File: config.mk
export PLATFORM = ihp-sg13g2
export DESIGN_NAME = lcd_line_arbiter
export DESIGN_NICKNAME = d
export VERILOG_FILES = /design/src/rtl/lcd_pkg.sv /design/src/rtl/dwell_timer.sv /design/src/rtl/lcd_line_arbiter.sv
export SDC_FILE = /design/constraint.sdc
export NUM_CORES = 1
export LEC_CHECK = 0
export BUFFER_PORTS_ARGS = -buffer_cell sg13g2_buf_2
export CAP_MARGIN = 20
export CORE_MARGIN = 25
export CORE_UTILIZATION = 45
export DETAILED_ROUTE_END_ITERATION = 10
export GPL_TIMING_DRIVEN = 0
export HOLD_SLACK_MARGIN = 0.03
export PLACE_DENSITY = 0.67
export SYNTH_ARGS = -nofsm -noshare
export SYNTH_HDL_FRONTEND = slang
export SYNTH_SLANG_ARGS = --single-unit
File: constraint.sdc
create_clock -name clk -period 10.7 [get_ports clk]
set_clock_uncertainty 0.05 [all_clocks]
set_input_delay 2.14 -clock clk [delete_from_list [all_inputs] [get_ports clk]]
set_output_delay 2.14 -clock clk [all_outputs]
set_load 0.05 [all_outputs]
File: src/rtl/lcd_pkg.sv
// Shared definitions for the LCD line arbiter: line width, default row text,
// state encoding and the round-robin pick helper.
package lcd_pkg;

  localparam int unsigned LINE_W = 128;

  localparam logic [LINE_W-1:0] INIT_A_DEF = "Press BTN3 to   ";
  localparam logic [LINE_W-1:0] INIT_B_DEF = "show a message..";

  localparam logic [0:0] ST_IDLE  = 1'b0;
  localparam logic [0:0] ST_DWELL = 1'b1;

  typedef struct packed {
    logic valid;
    logic id;
  } grant_t;

  // Returns the winning requester index; on contention the one not granted last wins.
  function automatic logic rr_pick(input logic r0, input logic r1, input logic last_id);
    logic win;
    if (r0 && r1) begin
      win = ~last_id;
    end else begin
      win = r1;
    end
    return win;
  endfunction

endpackage

File: src/rtl/dwell_timer.sv
// Hold-off counter for the line arbiter: loads 1 on a grant, counts up while
// enabled and saturates at DWELL, where done is raised.
module dwell_timer #(
  parameter int unsigned DWELL = 70000000
) (
  input  logic clk,
  input  logic reset,
  input  logic clear,
  input  logic load,
  input  logic count,
  output logic done
);

  localparam int unsigned CNT_W = (DWELL < 1) ? 1 : $clog2(DWELL + 1);
  localparam logic [CNT_W-1:0] DWELL_C = CNT_W'(DWELL);
  localparam logic [CNT_W-1:0] ONE_C   = CNT_W'(1);
  localparam logic [CNT_W-1:0] ZERO_C  = CNT_W'(0);

  logic [CNT_W-1:0] cnt_r;
  logic             done_s;

  // Terminal compare; the counter stops here so it can never wrap.
  always_comb begin
    done_s = 1'b0;
    if (cnt_r == DWELL_C) begin
      done_s = 1'b1;
    end else begin
      done_s = 1'b0;
    end
  end

  // Counter register: clear beats load, load beats counting.
  always_ff @(posedge clk or posedge reset) begin
    if (reset) begin
      cnt_r <= ZERO_C;
    end else if (clear) begin
      cnt_r <= ZERO_C;
    end else if (load) begin
      cnt_r <= ONE_C;
    end else if (count && !done_s) begin
      cnt_r <= cnt_r + ONE_C;
    end else begin
      cnt_r <= cnt_r;
    end
  end

  assign done = done_s;

endmodule

File: src/rtl/lcd_line_arbiter.sv
// Two-requester round-robin arbiter that scrolls accepted text lines into the
// two LCD rows and holds each new line for DWELL cycles before the next one.
module lcd_line_arbiter
  import lcd_pkg::*;
#(
  parameter int unsigned       DWELL  = 70000000,
  parameter logic [LINE_W-1:0] INIT_A = INIT_A_DEF,
  parameter logic [LINE_W-1:0] INIT_B = INIT_B_DEF
) (
  input  logic              clk,
  input  logic              reset,
  input  logic              req0,
  input  logic [LINE_W-1:0] line0,
  input  logic              req1,
  input  logic [LINE_W-1:0] line1,
  input  logic              dir,
  input  logic              clear,
  output logic              ack0,
  output logic              ack1,
  output logic [LINE_W-1:0] row_A,
  output logic [LINE_W-1:0] row_B,
  output logic              update,
  output logic              busy
);

  logic [0:0]        state_r;
  logic              last_r;
  logic              ack0_r;
  logic              ack1_r;
  logic              update_r;
  logic [LINE_W-1:0] row_a_r;
  logic [LINE_W-1:0] row_b_r;

  grant_t            grant_s;
  logic [LINE_W-1:0] gline_s;
  logic              tmr_done_s;
  logic              tmr_count_s;

  // Grant decode: only in IDLE, never on a clear edge.
  always_comb begin
    grant_s = '{valid: 1'b0, id: 1'b0};
    gline_s = line0;
    if (!clear && (state_r == ST_IDLE) && (req0 || req1)) begin
      grant_s.valid = 1'b1;
      grant_s.id    = rr_pick(req0, req1, last_r);
    end else begin
      grant_s.valid = 1'b0;
      grant_s.id    = 1'b0;
    end
    if (grant_s.id) begin
      gline_s = line1;
    end else begin
      gline_s = line0;
    end
  end

  assign tmr_count_s = (state_r == ST_DWELL);

  dwell_timer #(
    .DWELL (DWELL)
  ) u_dwell_timer (
    .clk   (clk),
    .reset (reset),
    .clear (clear),
    .load  (grant_s.valid),
    .count (tmr_count_s),
    .done  (tmr_done_s)
  );

  // Control state, last-grant pointer and the one-cycle accept pulses.
  always_ff @(posedge clk or posedge reset) begin
    if (reset) begin
      state_r  <= ST_IDLE;
      last_r   <= 1'b1;
      ack0_r   <= 1'b0;
      ack1_r   <= 1'b0;
      update_r <= 1'b0;
    end else if (clear) begin
      state_r  <= ST_IDLE;
      last_r   <= last_r;
      ack0_r   <= 1'b0;
      ack1_r   <= 1'b0;
      update_r <= 1'b0;
    end else begin
      ack0_r   <= 1'b0;
      ack1_r   <= 1'b0;
      update_r <= 1'b0;
      case (state_r)
        ST_IDLE: begin
          if (grant_s.valid) begin
            state_r  <= ST_DWELL;
            last_r   <= grant_s.id;
            ack0_r   <= ~grant_s.id;
            ack1_r   <= grant_s.id;
            update_r <= 1'b1;
          end else begin
            state_r <= ST_IDLE;
          end
        end
        ST_DWELL: begin
          if (tmr_done_s) begin
            state_r <= ST_IDLE;
          end else begin
            state_r <= ST_DWELL;
          end
        end
        default: begin
          state_r <= ST_IDLE;
        end
      endcase
    end
  end

  // Row registers: scroll on a grant, restore the initial text on clear/reset.
  always_ff @(posedge clk or posedge reset) begin
    if (reset) begin
      row_a_r <= INIT_A;
      row_b_r <= INIT_B;
    end else if (clear) begin
      row_a_r <= INIT_A;
      row_b_r <= INIT_B;
    end else if (grant_s.valid) begin
      if (dir) begin
        row_b_r <= row_a_r;
        row_a_r <= gline_s;
      end else begin
        row_a_r <= row_b_r;
        row_b_r <= gline_s;
      end
    end else begin
      row_a_r <= row_a_r;
      row_b_r <= row_b_r;
    end
  end

  assign ack0   = ack0_r;
  assign ack1   = ack1_r;
  assign update = update_r;
  assign row_A  = row_a_r;
  assign row_B  = row_b_r;
  assign busy   = (state_r == ST_DWELL);

endmodule

Yosys cells after proc, flatten, opt, wreduce, memory -nomap -nowiden
Cells that the tools add are included.
Word-level totals
  bits in registers: 288
  input port bits: 262
  output and inout bits: 260
  word-level logic and storage cells: 49
Operators by class
  add/subtract/negate cells: 1
  equal/unequal tests: 1
  multiplexer cells: 25
  bitwise operators: 4
  reduce and logical (&&, ||, !) cells: 10
Operator list (count)
  $mux 128: 7
  $mux 27: 3
  $add 27x1->27 const B: 1
  $eq 27x27->1 const B: 1
  $mux 1: 13
  $logic_and 1x1->1: 4
  $not 1->1: 4
  $reduce_and 3->1: 1
  $reduce_bool 3->1: 1
  $logic_not 1->1: 2
  $mux 2: 1
  $pmux 1 s2: 1
  $reduce_bool 2->1: 1
  $logic_or 1x1->1: 1

Depth between registers and ports, before layout
Gate-level depths: netlist of the first run.
  depth after elaboration: 8
  depth in mapped cells: 10
  mapped depth without buffers: 5

Modules after synthesis
From an unflattened synthesis of the first run, not the netlist that was laid out.
Unflattened totals
  cell total of the unflattened synthesis: 2018
  area, all modules: 30122.7 um^2
Modules (own cells, without submodules)
  lcd_line_arbiter: instances 1, cells each 1865, area each 27551.7 um^2, sequential area each 12786.1 um^2
  dwell_timer: instances 1, cells each 153, area each 2571.0 um^2, sequential area each 1322.7 um^2

Least setup slack after synthesis of the first run
No wires, ideal clock.
  kind: input to register
  start: input port clear
  end: register row_a_r[34], in the netlist row_A[34]
  library setup time: 0.124 ns
  data arrival time: 3.018 ns
  required time: 10.526 ns
  slack: 7.508 ns
  stages: 9
  buffers on the path: 4
  cell sequence: buf_4 > inv_4 > and4_1 > buf_4 > buf_8 > buf_8 > mux2_1 > mux2_1 > a21oi_1
On the way
  cells in the longest elaborated chain, start to end: 8
  elaborated cells on any way between the ends: 9
RTL lines
  start, declared: RTL line lcd_line_arbiter.sv:17  | input logic clear,
  $logic_not 1->1: RTL line lcd_line_arbiter.sv:43  | if (!clear && (state_r == ST_IDLE) && (req0 || req1)) begin
  $logic_and 1x1->1 (2 in series): RTL line lcd_line_arbiter.sv:43
  $mux 2: RTL line lcd_line_arbiter.sv:43
  $mux 128: RTL line lcd_line_arbiter.sv:50  | if (grant_s.id) begin
  $mux 128: RTL line lcd_line_arbiter.sv:123  | if (dir) begin
  $mux 128: RTL line lcd_line_arbiter.sv:122  | end else if (grant_s.valid) begin
  $mux 128: RTL line lcd_line_arbiter.sv:119  | end else if (clear) begin
  end signal, assigned: RTL line lcd_line_arbiter.sv:125  | row_a_r <= gline_s;
  end signal, assigned: RTL line lcd_line_arbiter.sv:127  | row_a_r <= row_b_r;
  end signal, assigned: RTL line lcd_line_arbiter.sv:131  | row_a_r <= row_a_r;
  end, declared: RTL line lcd_line_arbiter.sv:31  | logic [LINE_W-1:0] row_a_r;
Parallel ways exist; a longest one is shown, timed or not. The select of a mux whose other input is x is not followed.
A chain may end at the register's enable or synchronous reset.

Final worst setup path of the first run
  start: input port clear
  end: register row_b_r[66], in the netlist row_B[66]
On the way
  cells in the longest elaborated chain, start to end: 8
  elaborated cells on any way between the ends: 9
RTL lines
  $logic_not 1->1: RTL line lcd_line_arbiter.sv:43
  $logic_and 1x1->1 (2 in series): RTL line lcd_line_arbiter.sv:43
  $mux 2: RTL line lcd_line_arbiter.sv:43
  $mux 128: RTL line lcd_line_arbiter.sv:50
  $mux 128: RTL line lcd_line_arbiter.sv:123
  $mux 128: RTL line lcd_line_arbiter.sv:122
  $mux 128: RTL line lcd_line_arbiter.sv:119
  end signal, assigned: RTL line lcd_line_arbiter.sv:124  | row_b_r <= row_a_r;
  end signal, assigned: RTL line lcd_line_arbiter.sv:128  | row_b_r <= gline_s;
  end signal, assigned: RTL line lcd_line_arbiter.sv:132  | row_b_r <= row_b_r;
  end, declared: RTL line lcd_line_arbiter.sv:32  | logic [LINE_W-1:0] row_b_r;
Parallel ways exist; a longest one is shown, timed or not. The select of a mux whose other input is x is not followed.

==> results_dict.tcl, run 1 <==
set metrics [dict create \
    outcome "finished clean" \
    worstSetupStartpointType "input port" \
    post_synth_num_cell_types 36 \
    cts-htree-levels 3 \
    cts_hold_buf 0 \
    fp.dieH_um 310 \
    clock_sinks 288 \
    fillers 3708 \
    fanout_violations 0 \
    crit_top_cell "sg13g2_buf_1" \
    tritoncts "built" \
    final.setup.worst_slack_ns 6.82 \
    clkLatencyLatePin_ns 0.31 \
    setup_viol_count_final 0 \
    antenna_found_initial 0 \
    via_count_of_the_first_global_routing_pass 17400 \
    well_tap_count 0 \
    finish.cell_count_without_fillers 2716 \
    reg2regPathDepth 13 \
    io_pins 522 \
    chipWidth_um 310 \
    maxSlewHeadroom_pct 84.5 \
    clock-root-buffer "sg13g2_buf_8" \
    globalRoute.totalOverflow 0 \
    post_synth_inst_count 1943 \
    post-place-cells 2666 \
    cts_made_buffers 45 \
    weighted_congestion_at_the_end_of_routability_driven_global_placement 0.608 \
    drt_iter0_markers 1398 \
    regToRegSetupSlack_ns 8.53 \
    synth_fp_nets 2205 \
    hold_class "register to register" \
    initial_core_util_pct 45.7 \
    synth_seq_area_share_pct 46.3 \
    placement_rows 68 \
    cellLeakagePower_nw 1990 \
    power.density_nw_per_um2 81.6 \
    timing.final.max_slew_violations 0 \
    buffers_added_on_ports 519 \
    core_area_um2 66700 \
    metal2_length_mm 52.7 \
    via_count 17500 \
    clk_pin_slew_worst_paths_ns 0.03 \
    rr_endpoint "row_B[112]" \
    number_of_buffers_inserted_by_post_cts_setup_repair 0 \
    critPathRequiredTime_ns 10.81 \
    vdd_drop_max_uv 1530 \
    number_of_detailed_routing_iterations_run_before_antenna_repair 5 \
    grt_first_pass_wirelength_mm 149 \
    timing.setup.critical_path_class "input port to register" \
    worstMarginPinSlew_ns 0.389 \
    drt.antenna.violating_nets 0 \
    num_antenna_cells 0 \
    period_minus_slack_ns 3.88 \
    max_stage_delay_ns 0.32 \
    critical_path_sink_type "register" \
    detailed_place_hpwl_mm 88.0 \
    cts_resized 0 \
    final_net_count 2976 \
    register_bit_count_reported_by_yosys 288 \
    pre_cts_ws_ns 6.42 \
    route.final.wire_length_mm 106 \
    post-route-drc-count 0 \
    area_growth_syn_to_layout_pct 27.0 \
    die-area_um2 96200 \
    whs_ns 0.250 \
    holdCritStartpoint "row_B[39]" \
    arrival_ns 3.98 \
    timing.rr.start "busy" \
    hold_viol_final 0 \
    worst_path_cell_trace "buf_4, buf_1, inv_4, and4_1, buf_4, buf_8, buf_1, buf_8, buf_1, mux2_1, nand2b_1, a221oi_1" \
    detail_route.vias_per_cell 6.43 \
    worst-path-max-fanout 8 \
    syn-cell-area_um2 30500 \
    drt-wirelength-per-cell_um 39.2 \
    routed_wl_metal4_mm 5.43 \
    grt_setup_unrepaired "no" \
    grt_max_degree 11 \
    max_cap_violations 0 \
    setup_total_neg_slack_ns 0 \
    min_delay_path_depth 2 \
    clock_tree.buffer_depth 3 \
    cp_num_buf_inv 8 \
    synthesis.area_per_instance_um2 15.7 \
    min_period_over_period_pct 36.2 \
    critical-path-slowest-cell "sg13g2_buf_1" \
    achievable-frequency_ghz 0.258 \
    synth.yosys.warnings 1 \
    metal3WireLength_mm 48.0 \
    grt_use_total_pct 13.8 \
    cpLargestDelayFamily "buffers and inverters" \
    post_route_cells_drive_above_1_share_pct 24.7 \
    holdPathEnd "row_B[39]" \
]
==> state kept, by name (all words and copies together) (netlist names) <==
name                 flops
row_A                  128
row_B                  128
u_dwell_timer.cnt_r     27
ack0                     1
ack1                     1
busy                     1
last_r                   1
update                   1
==> area by class of cell <==
cell class	count	area, µm²	share of cell area (%)
Buffer	188	2110	5.44
Inverter	251	1370	3.54
Sequential cell	288	14100	36.5
Timing Repair Buffer	724	6200	16.0
Clock buffer	49	2030	5.24
Multi-Input combinational cell	1216	12900	33.3
==> cell usage after synthesis <==
cell	instances	area, µm²
sg13g2_o21ai_1	340	3080
sg13g2_dfrbpq_1	288	14100
sg13g2_inv_1	250	1360
sg13g2_a21oi_1	194	1760
sg13g2_mux2_1	182	3300
sg13g2_nand3_1	139	1260
sg13g2_buf_1	98	711
sg13g2_nand2b_1	85	771
sg13g2_nor2_1	64	464
sg13g2_nand2_1	58	421
sg13g2_nor2b_1	50	454
sg13g2_buf_2	40	363
sg13g2_a221oi_1	34	494
sg13g2_buf_8	27	637
sg13g2_buf_4	21	305
sg13g2_and2_1	9	81.6
sg13g2_nor4_1	9	98.0
sg13g2_xnor2_1	7	102
sg13g2_xor2_1	7	102
sg13g2_nand4_1	6	65.3
sg13g2_nor3_1	5	45.4
sg13g2_and4_1	4	58.1
sg13g2_or2_1	4	36.3
sg13g2_nor3_2	3	49.0
sg13g2_nor4_2	3	65.3
sg13g2_and3_1	2	25.4
sg13g2_and4_2	2	32.7
sg13g2_buf_16	2	90.7
sg13g2_nand3b_1	2	25.4
sg13g2_or4_1	2	29.0
sg13g2_a21o_1	1	12.7
sg13g2_a21oi_2	1	14.5
sg13g2_and3_2	1	12.7
sg13g2_inv_4	1	10.9
sg13g2_nor2_2	1	10.9
sg13g2_or2_2	1	10.9
==> worst max-delay path by stage <==
stage,from,to,depth (start not counted)
after floorplan,reset,ack0,1
after global placement,reset,row_B[58],2
after detailed placement,clear,row_B[66],12
after CTS,clear,row_B[66],12
after global routing,clear,row_B[93],12
final,clear,row_B[66],12
==> cell usage in the layout, fill, tap and decap left out, types with 2 or more instances in the layout <==
cell             count
sg13g2_a21oi_1     194
sg13g2_a221oi_1     34
sg13g2_and2_1        9
sg13g2_and3_1        2
sg13g2_and4_1        4
sg13g2_and4_2        2
sg13g2_buf_1       303
sg13g2_buf_16       42
sg13g2_buf_2       559
sg13g2_buf_4        21
sg13g2_buf_8        36
sg13g2_dfrbpq_1    288
sg13g2_inv_1       250
sg13g2_mux2_1      182
sg13g2_nand2_1      58
sg13g2_nand2b_1     85
sg13g2_nand3_1     139
sg13g2_nand3b_1      2
sg13g2_nand4_1       6
sg13g2_nor2_1       64
sg13g2_nor2b_1      50
sg13g2_nor3_1        5
sg13g2_nor3_2        3
sg13g2_nor4_1        9
sg13g2_nor4_2        3
sg13g2_o21ai_1     340
sg13g2_or2_1         4
sg13g2_or4_1         2
sg13g2_xnor2_1       7
sg13g2_xor2_1        7
==> through the flow <==
step | area (µm²) | util [%] | total power [mW]
2_1_floorplan | 30500 | - | 2.00
3_3_place_gp | 35200 | 52.7 | 2.22
3_5_place_dp | 36700 | 54.9 | 2.22
4_1_cts | 38700 | 58.0 | 3.15
5_1_grt | 38700 | 58.0 | 3.24
6_report | 38700 | 58.0 | 3.16
==> logic make-up after synthesis <==
family	share of synthesized area, %
multiplexers	10.8
XOR/XNOR	0.667
buffers and inverters	11.4
flip-flops	46.3
AO/OA/AOI/OAI	17.6
AND/OR/NAND/NOR	13.2
==> worst reg2reg max path, stage by stage (launching register included) <==
cell and delay, ns:
sg13g2_dfrbpq_1 0.19, sg13g2_buf_8 0.09, sg13g2_inv_1 0.05, sg13g2_buf_4 0.09
sg13g2_buf_1 0.16, sg13g2_and2_1 0.11, sg13g2_buf_4 0.10, sg13g2_nand2_1 0.05
sg13g2_buf_4 0.16, sg13g2_buf_8 0.11, sg13g2_buf_1 0.30, sg13g2_buf_4 0.22
sg13g2_buf_1 0.24, sg13g2_o21ai_1 0.13
==> power by group <==
group | internal, mW | total [mW] | switching (mW)
Sequential | 1.57 | 1.61 | 0.0400
Clock | 0.603 | 0.939 | 0.334
Combinational | 0.200 | 0.611 | 0.410
Total | 2.37 | 3.16 | 0.784
==> metal layers <==
layer   GRT usage [%]  part of all wire, %  vias up
Metal5              0                 0.23        -
Metal2           33.2                   50     8392
Metal1              -                    -     8320
Metal4          0.690                  5.1       22
Metal3           22.4                   45      729
(Power assumes the default switching activity.)
==> run 2, diff against run 1 <==
--- a/config.mk
+++ b/config.mk
@@ -12,7 +12,7 @@
 export DETAILED_ROUTE_END_ITERATION = 10
 export GPL_TIMING_DRIVEN = 0
 export HOLD_SLACK_MARGIN = 0.03
-export PLACE_DENSITY = 0.67
+export PLACE_DENSITY = 0.69
 export SYNTH_ARGS = -nofsm -noshare
 export SYNTH_HDL_FRONTEND = slang
 export SYNTH_SLANG_ARGS = --single-unit
==> constraint.sdc (replaced) <==
create_clock -name clk -period 3.2 [get_ports clk]
set_clock_uncertainty 0.05 [all_clocks]
set_input_delay 0.64 -clock clk [delete_from_list [all_inputs] [get_ports clk]]
set_output_delay 0.64 -clock clk [all_outputs]
set_load 0.05 [all_outputs]
==> run 2 against run 1 <==
Via count grew 0.17%. Global-route usage is essentially flat. Register-to-register slack worse by 7.5 ns. Flip-flop and latch count stayed put. First-iteration DRC count is 12% lower. Design area is essentially flat. Worst hold slack lost 0.0012 ns. Cell count shrank 0.11%. Non-clock buffer count is 3 lower. Highest routed layer unchanged.
==> results_dict.tcl, run 2 (synthesis results as in run 1) <==
set metrics [dict create \
    outcome "finished clean" \
    critical-path-slowest-cell "sg13g2_buf_1" \
    worstMarginPinSlew_ns 0.417 \
    clk_pin_slew_worst_paths_ns 0.03 \
    grt_max_degree 11 \
    number_of_detailed_routing_iterations_run_before_antenna_repair 5 \
    post_route_cells_drive_above_1_share_pct 24.8 \
    buffers_added_on_ports 519 \
    cts_resized 0 \
    antenna_found_initial 0 \
    power_switching_mw 2.65 \
    global_route.usage.metal4_pct 0.773 \
    sequentialPowerShare_pct 50.9 \
    groute.layer.metal2.usage_pct 33.3 \
    clock_tree.buffer_depth 3 \
    switching_share_pct 25.0 \
    globalRoute.totalOverflow 0 \
    vdd_drop_max_uv 4490 \
    setup_viol_count_final 0 \
    via_count 17500 \
    tritoncts "built" \
    area_growth_syn_to_layout_pct 26.9 \
    timing.final.max_slew_violations 0 \
    multi_input_area_um2 12900 \
    power.density_nw_per_um2 274 \
    critical_path_sink_type "register" \
    arrival_ns 2.58 \
    grt.busiest_layer "Metal2" \
    min_period_over_period_pct 77.1 \
    layout.cells.most_common_list "sg13g2_buf_2 (559), sg13g2_o21ai_1 (340), sg13g2_buf_1 (300)" \
    cts_made_buffers 45 \
    crit_top_cell "sg13g2_buf_1" \
    initial_core_util_pct 45.7 \
    timing.setup.critical_path_class "input port to register" \
    setup_total_neg_slack_ns 0 \
    fillers 3652 \
    grt_use_total_pct 13.8 \
    clock_sinks 288 \
    chipWidth_um 310 \
    worst_path_cell_trace "buf_4, buf_1, inv_4, and4_1, buf_4, buf_8, buf_1, buf_8, buf_1, mux2_1, nand2b_1, a221oi_1" \
    clkLatencyLatePin_ns 0.32 \
    critPathRequiredTime_ns 3.32 \
    drt.antenna.violating_nets 0 \
    finish.cell_count_without_fillers 2713 \
    die-area_um2 96200 \
    fp.dieH_um 310 \
    post-place-cells 2663 \
    metal3_usage_pct 22.2 \
    period_minus_slack_ns 2.47 \
    placement_rows 68 \
    hold_viol_final 0 \
    weighted_congestion_at_the_end_of_routability_driven_global_placement 0.611 \
    maxSlewHeadroom_pct 83.4 \
    p_int_mw 7.93 \
    max_stage_delay_ns 0.34 \
    hold_class "register to register" \
    core_area_um2 66700 \
    worst-path-max-fanout 8 \
    cts-htree-levels 3 \
    via_count_of_the_first_global_routing_pass 17500 \
    layout.area.seq_um2 14100 \
    cts_hold_buf 0 \
    combinationalPowerShare_pct 19.3 \
    max_cap_violations 0 \
    well_tap_count 0 \
    detail_route.vias_per_cell 6.45 \
    drt-wirelength-per-cell_um 39.3 \
    post-route-drc-count 0 \
    achievable-frequency_ghz 0.405 \
    drt_iter0_markers 1231 \
    number_of_buffers_inserted_by_post_cts_setup_repair 0 \
    grt_first_pass_wirelength_mm 149 \
    final_net_count 2973 \
    cpLargestDelayFamily "buffers and inverters" \
    num_antenna_cells 0 \
    worstSetupStartpointType "input port" \
    clkPwrFrac_pct 29.8 \
    route.final.wire_length_mm 107 \
    fanout_violations 0 \
    io_pins 522 \
    cp_num_buf_inv 8 \
    leading_cell_type_in_the_layout_fill_and_taps_excluded "sg13g2_buf_2" \
    cellLeakagePower_nw 2010 \
    detailed_place_hpwl_mm 87.9 \
    grt_setup_unrepaired "no" \
    clock-root-buffer "sg13g2_buf_8" \
]
run 2: cell types whose count changed in the layout (fill, tap and decap cells not counted):
cell / before / now
sg13g2_buf_1: 303 / 300
sg13g2_inv_1: 250 / 249
sg13g2_inv_4: 1 / 2
run 2: per-layer routing:
| layer | vias up | wire length [µm] |
|---|---|---|
| Metal1 | 8320 | - |
| Metal2 | 8516 | 53400 |
| Metal3 | 650 | 48200 |
| Metal4 | 6 | 4880 |
| Metal5 | - | 166 |
run 2: worst min-delay path, cell delays in order, from the launching register on:
cell and delay [ns]:
sg13g2_dfrbpq_1 0.18, sg13g2_nand3_1 0.04, sg13g2_o21ai_1 0.04
run 2: layout make-up:
| type | count | area share [%] |
|---|---|---|
| timing repair buffer | 721 | 16.0 |
| inverter | 251 | 3.56 |
| sequential | 288 | 36.5 |
| clock buffer | 49 | 5.24 |
| multi-input combinational | 1216 | 33.3 |
| buffer | 188 | 5.45 |
run 2: metrics by stage:
step / hold slack (ns) / setup slack (ns) / power (mW) / util, % / cell area [µm²]
3_5_place_dp: 0.239 / 0.435 / 7.43 / 54.9 / 36600
2_1_floorplan: 0.239 / 1.04 / 6.63 / - / 30500
5_1_grt: 0.258 / 0.636 / 10.8 / 58.0 / 38700
3_3_place_gp: 0.235 / 0.261 / 7.31 / 52.7 / 35200
6_report: 0.249 / 0.733 / 10.6 / 58.0 / 38700
4_1_cts: 0.247 / 0.767 / 10.5 / 57.9 / 38700
run 2: final timing paths:
kind                                 from                     end  slack [ns]  depth (start not counted)
min in group asynchronous           reset  u_dwell_timer.cnt_r[9]        0.86                          4
worst min register to register  row_B[43]               row_B[43]        0.25                          2
worst max-delay path                clear               row_B[85]        0.73                         12
worst max register to register       busy                row_A[2]        1.03                         13
max in group asynchronous           reset               row_A[72]        1.51                          6
worst min-delay path            row_B[43]               row_B[43]        0.25                          2
run 2: power groups by stage:
stage | sequential [mW] | clock, mW | combinational, mW
global route | 5.41 | 3.26 | 2.16
floorplan | 5.64 | 0 | 0.988
CTS | 5.38 | 3.13 | 2.02
detailed placement | 5.42 | 0 | 2.01
global placement | 5.43 | 0 | 1.89
finish | 5.39 | 3.16 | 2.04
==> run 3, diff against run 2 <==
--- a/config.mk
+++ b/config.mk
@@ -5,6 +5,7 @@
 export SDC_FILE = /design/constraint.sdc
 export NUM_CORES = 1
 export LEC_CHECK = 0
+export ABC_AREA = 1
 export BUFFER_PORTS_ARGS = -buffer_cell sg13g2_buf_2
 export CAP_MARGIN = 20
 export CORE_MARGIN = 25
@@ -12,7 +13,7 @@
 export DETAILED_ROUTE_END_ITERATION = 10
 export GPL_TIMING_DRIVEN = 0
 export HOLD_SLACK_MARGIN = 0.03
-export PLACE_DENSITY = 0.69
+export PLACE_DENSITY = 0.71
 export SYNTH_ARGS = -nofsm -noshare
 export SYNTH_HDL_FRONTEND = slang
 export SYNTH_SLANG_ARGS = --single-unit
==> constraint.sdc (replaced) <==
create_clock -name clk -period 2.16 [get_ports clk]
set_clock_uncertainty 0.05 [all_clocks]
set_input_delay 0.432 -clock clk [delete_from_list [all_inputs] [get_ports clk]]
set_output_delay 0.432 -clock clk [all_outputs]
set_load 0.05 [all_outputs]
==> run 3 against run 2 <==
Non-clock buffer count decreased by 52. Register-to-register slack got worse by 0.97 ns. Largest cell class unchanged. Wire length decreased by 5.1%. Design area decreased by 7.7%.
==> results_dict.tcl, run 3 <==
set metrics [dict create \
    leading_cell_type_in_the_layout_fill_and_taps_excluded "sg13g2_buf_2" \
    num_antenna_cells 0 \
    antenna_found_initial 0 \
    tritoncts "built" \
    post_route_cells_drive_above_1_share_pct 24.7 \
    power.density_nw_per_um2 458 \
    post-place-cells 2574 \
    clock_tree.buffer_depth 3 \
    synth_top_area_cell "sg13g2_dfrbpq_1" \
    io_pins 522 \
    area_growth_syn_to_layout_pct 30.1 \
    critPathRequiredTime_ns 2.29 \
    detail_route.vias_per_cell 6.44 \
    layout.cells.most_common_list "sg13g2_buf_2 (567), sg13g2_o21ai_1 (562), sg13g2_dfrbpq_1 (288)" \
    worstSetupStartpointType "register" \
    placement_rows 64 \
    final.setup.worst_slack_ns 0.0613 \
    synth.yosys.warnings 1 \
    synthMostInstantiatedCell "sg13g2_o21ai_1" \
    syn-cell-area_um2 27500 \
    drt-wirelength-per-cell_um 38.4 \
    yosysTopAreaCellShare_pct 51.4 \
    clk_pin_slew_worst_paths_ns 0.03 \
    via_count 16900 \
    chipWidth_um 297 \
    clock_sinks 288 \
    vdd_drop_max_uv 7440 \
    well_tap_count 0 \
    drt.antenna.violating_nets 0 \
    finish.cell_count_without_fillers 2633 \
    setup_viol_count_final 0 \
    hold_viol_final 0 \
    min_period_over_period_pct 97.2 \
    number_of_detailed_routing_iterations_run_before_antenna_repair 5 \
    grt_use_total_pct 14.4 \
    route.final.wire_length_mm 101 \
    worstMarginPinSlew_ns 0.390 \
    achievable-frequency_ghz 0.476 \
    timing.final.max_slew_violations 0 \
    arrival_ns 2.22 \
    grt_first_pass_wirelength_mm 140 \
    post-route-drc-count 0 \
    worst-path-max-fanout 8 \
    netlist_top_cells_count "sg13g2_o21ai_1 (562), sg13g2_dfrbpq_1 (288), sg13g2_inv_1 (284)" \
    outcome "finished clean" \
    fanout_violations 0 \
    cts_made_buffers 45 \
    timing.setup.critical_path_class "register to register" \
    die-area_um2 88200 \
    initial_core_util_pct 46.1 \
    fillers 3250 \
    max_cap_violations 0 \
    critical_path_sink_type "register" \
    globalRoute.totalOverflow 0 \
    maxSlewHeadroom_pct 84.5 \
    clkLatencyLatePin_ns 0.31 \
    register_bit_count_reported_by_yosys 288 \
    grt_max_degree 11 \
    drt_iter0_markers 1449 \
    detailed_place_hpwl_mm 83.9 \
    buffers_added_on_ports 520 \
    clock-root-buffer "sg13g2_buf_8" \
    post_synth_num_cell_types 24 \
    postSynth.topFlopCell "sg13g2_dfrbpq_1" \
    synth_fp_nets 2129 \
    pre_cts_ws_ns -0.616 \
    post_synth_inst_count 1867 \
    postLayoutCoreUtil_pct 60.0 \
    period_minus_slack_ns 2.10 \
    synth_top_cells_by_area "sg13g2_dfrbpq_1 (51%), sg13g2_o21ai_1 (19%), sg13g2_a21oi_1 (7.4%)" \
    fp.dieH_um 297 \
    cts_hold_buf 0 \
    hold_class "register to register" \
    weighted_congestion_at_the_end_of_routability_driven_global_placement 0.619 \
    synth_seq_area_share_pct 51.4 \
    cellLeakagePower_nw 1710 \
    synthesis.area_per_instance_um2 14.7 \
    via_count_of_the_first_global_routing_pass 16500 \
    cts-htree-levels 3 \
    core_area_um2 59600 \
    final_net_count 2893 \
]
==> run 3: final timing paths <==
check	startpoint	end	slack, ns	cells after the start
max	busy	row_B[126]	0.06	12
min	u_dwell_timer.cnt_r[15]	u_dwell_timer.cnt_r[15]	0.26	2
max reg2reg	busy	row_B[126]	0.06	12
min reg2reg	u_dwell_timer.cnt_r[15]	u_dwell_timer.cnt_r[15]	0.26	2
max in group asynchronous	reset	row_B[41]	0.47	7
min in group asynchronous	reset	row_B[23]	0.71	4
==> run 3: power breakdown <==
part / total [mW] / switching, mW / internal [mW]
clock network: 4.65 / 1.66 / 2.99
registers: 8.23 / 0.197 / 8.03
logic: 3.48 / 2.56 / 0.926
==> run 3: cell type report <==
cell class              count  area [µm²]  share of cell area, %
plain buffers             140        1070                   3.01
multi-input cells        1151       10700                   30.0
flip-flops and latches    288       14100                   39.5
repair buffers            717        6220                   17.4
clock buffers              49        2030                   5.67
inverters                 288        1580                   4.42
==> run 3: critical path, stage by stage, from the launching register on <==
cell and delay [ns]:
sg13g2_dfrbpq_1 0.23, sg13g2_nor2_1 0.12, sg13g2_nand3_1 0.19, sg13g2_buf_2 0.13
sg13g2_buf_1 0.15, sg13g2_buf_2 0.18, sg13g2_buf_4 0.17, sg13g2_buf_1 0.16
sg13g2_buf_2 0.18, sg13g2_o21ai_1 0.12, sg13g2_buf_2 0.13, sg13g2_o21ai_1 0.08
sg13g2_o21ai_1 0.06
==> run 3: through the flow <==
| stage | area [µm²] | setup TNS [ns] | power [mW] | hold WS [ns] |
|---|---|---|---|---|
| global placement | 32200 | -118.38 | 11.5 | 0.239 |
| finish | 35700 | 0 | 16.4 | 0.259 |
| detailed placement | 33500 | -74.73 | 11.7 | 0.248 |
| CTS | 35600 | 0 | 16.3 | 0.256 |
| floorplan | 27500 | 0 | 10.3 | 0.224 |
| global route | 35700 | -0.0178 | 16.8 | 0.267 |
==> run 3: metal layers <==
metal / GRT usage [%] / wire length [µm] / part of all wire (%)
Metal5: 0 / 96 / 0.095
Metal4: 0.709 / 6340 / 6.3
Metal3: 23.9 / 46800 / 46
Metal2: 33.9 / 48000 / 47
==> run 3: logic make-up after synthesis <==
| logic type | after synthesis | synth area share [%] |
|---|---|---|
| AOI/OAI and AO/OA | 788 | 26.0 |
| buffers and inverters | 428 | 9.62 |
| and+or+nand+nor | 313 | 9.64 |
| DFF | 288 | 51.4 |
| muxes | 50 | 3.30 |
==> run 3: what timing repair did <==
item / CTS / global route
pin swaps: 4 / 7
setup buffers: 3 / 6
resized for setup: 15 / 12
endpoints found under the setup margin: 155 / 145
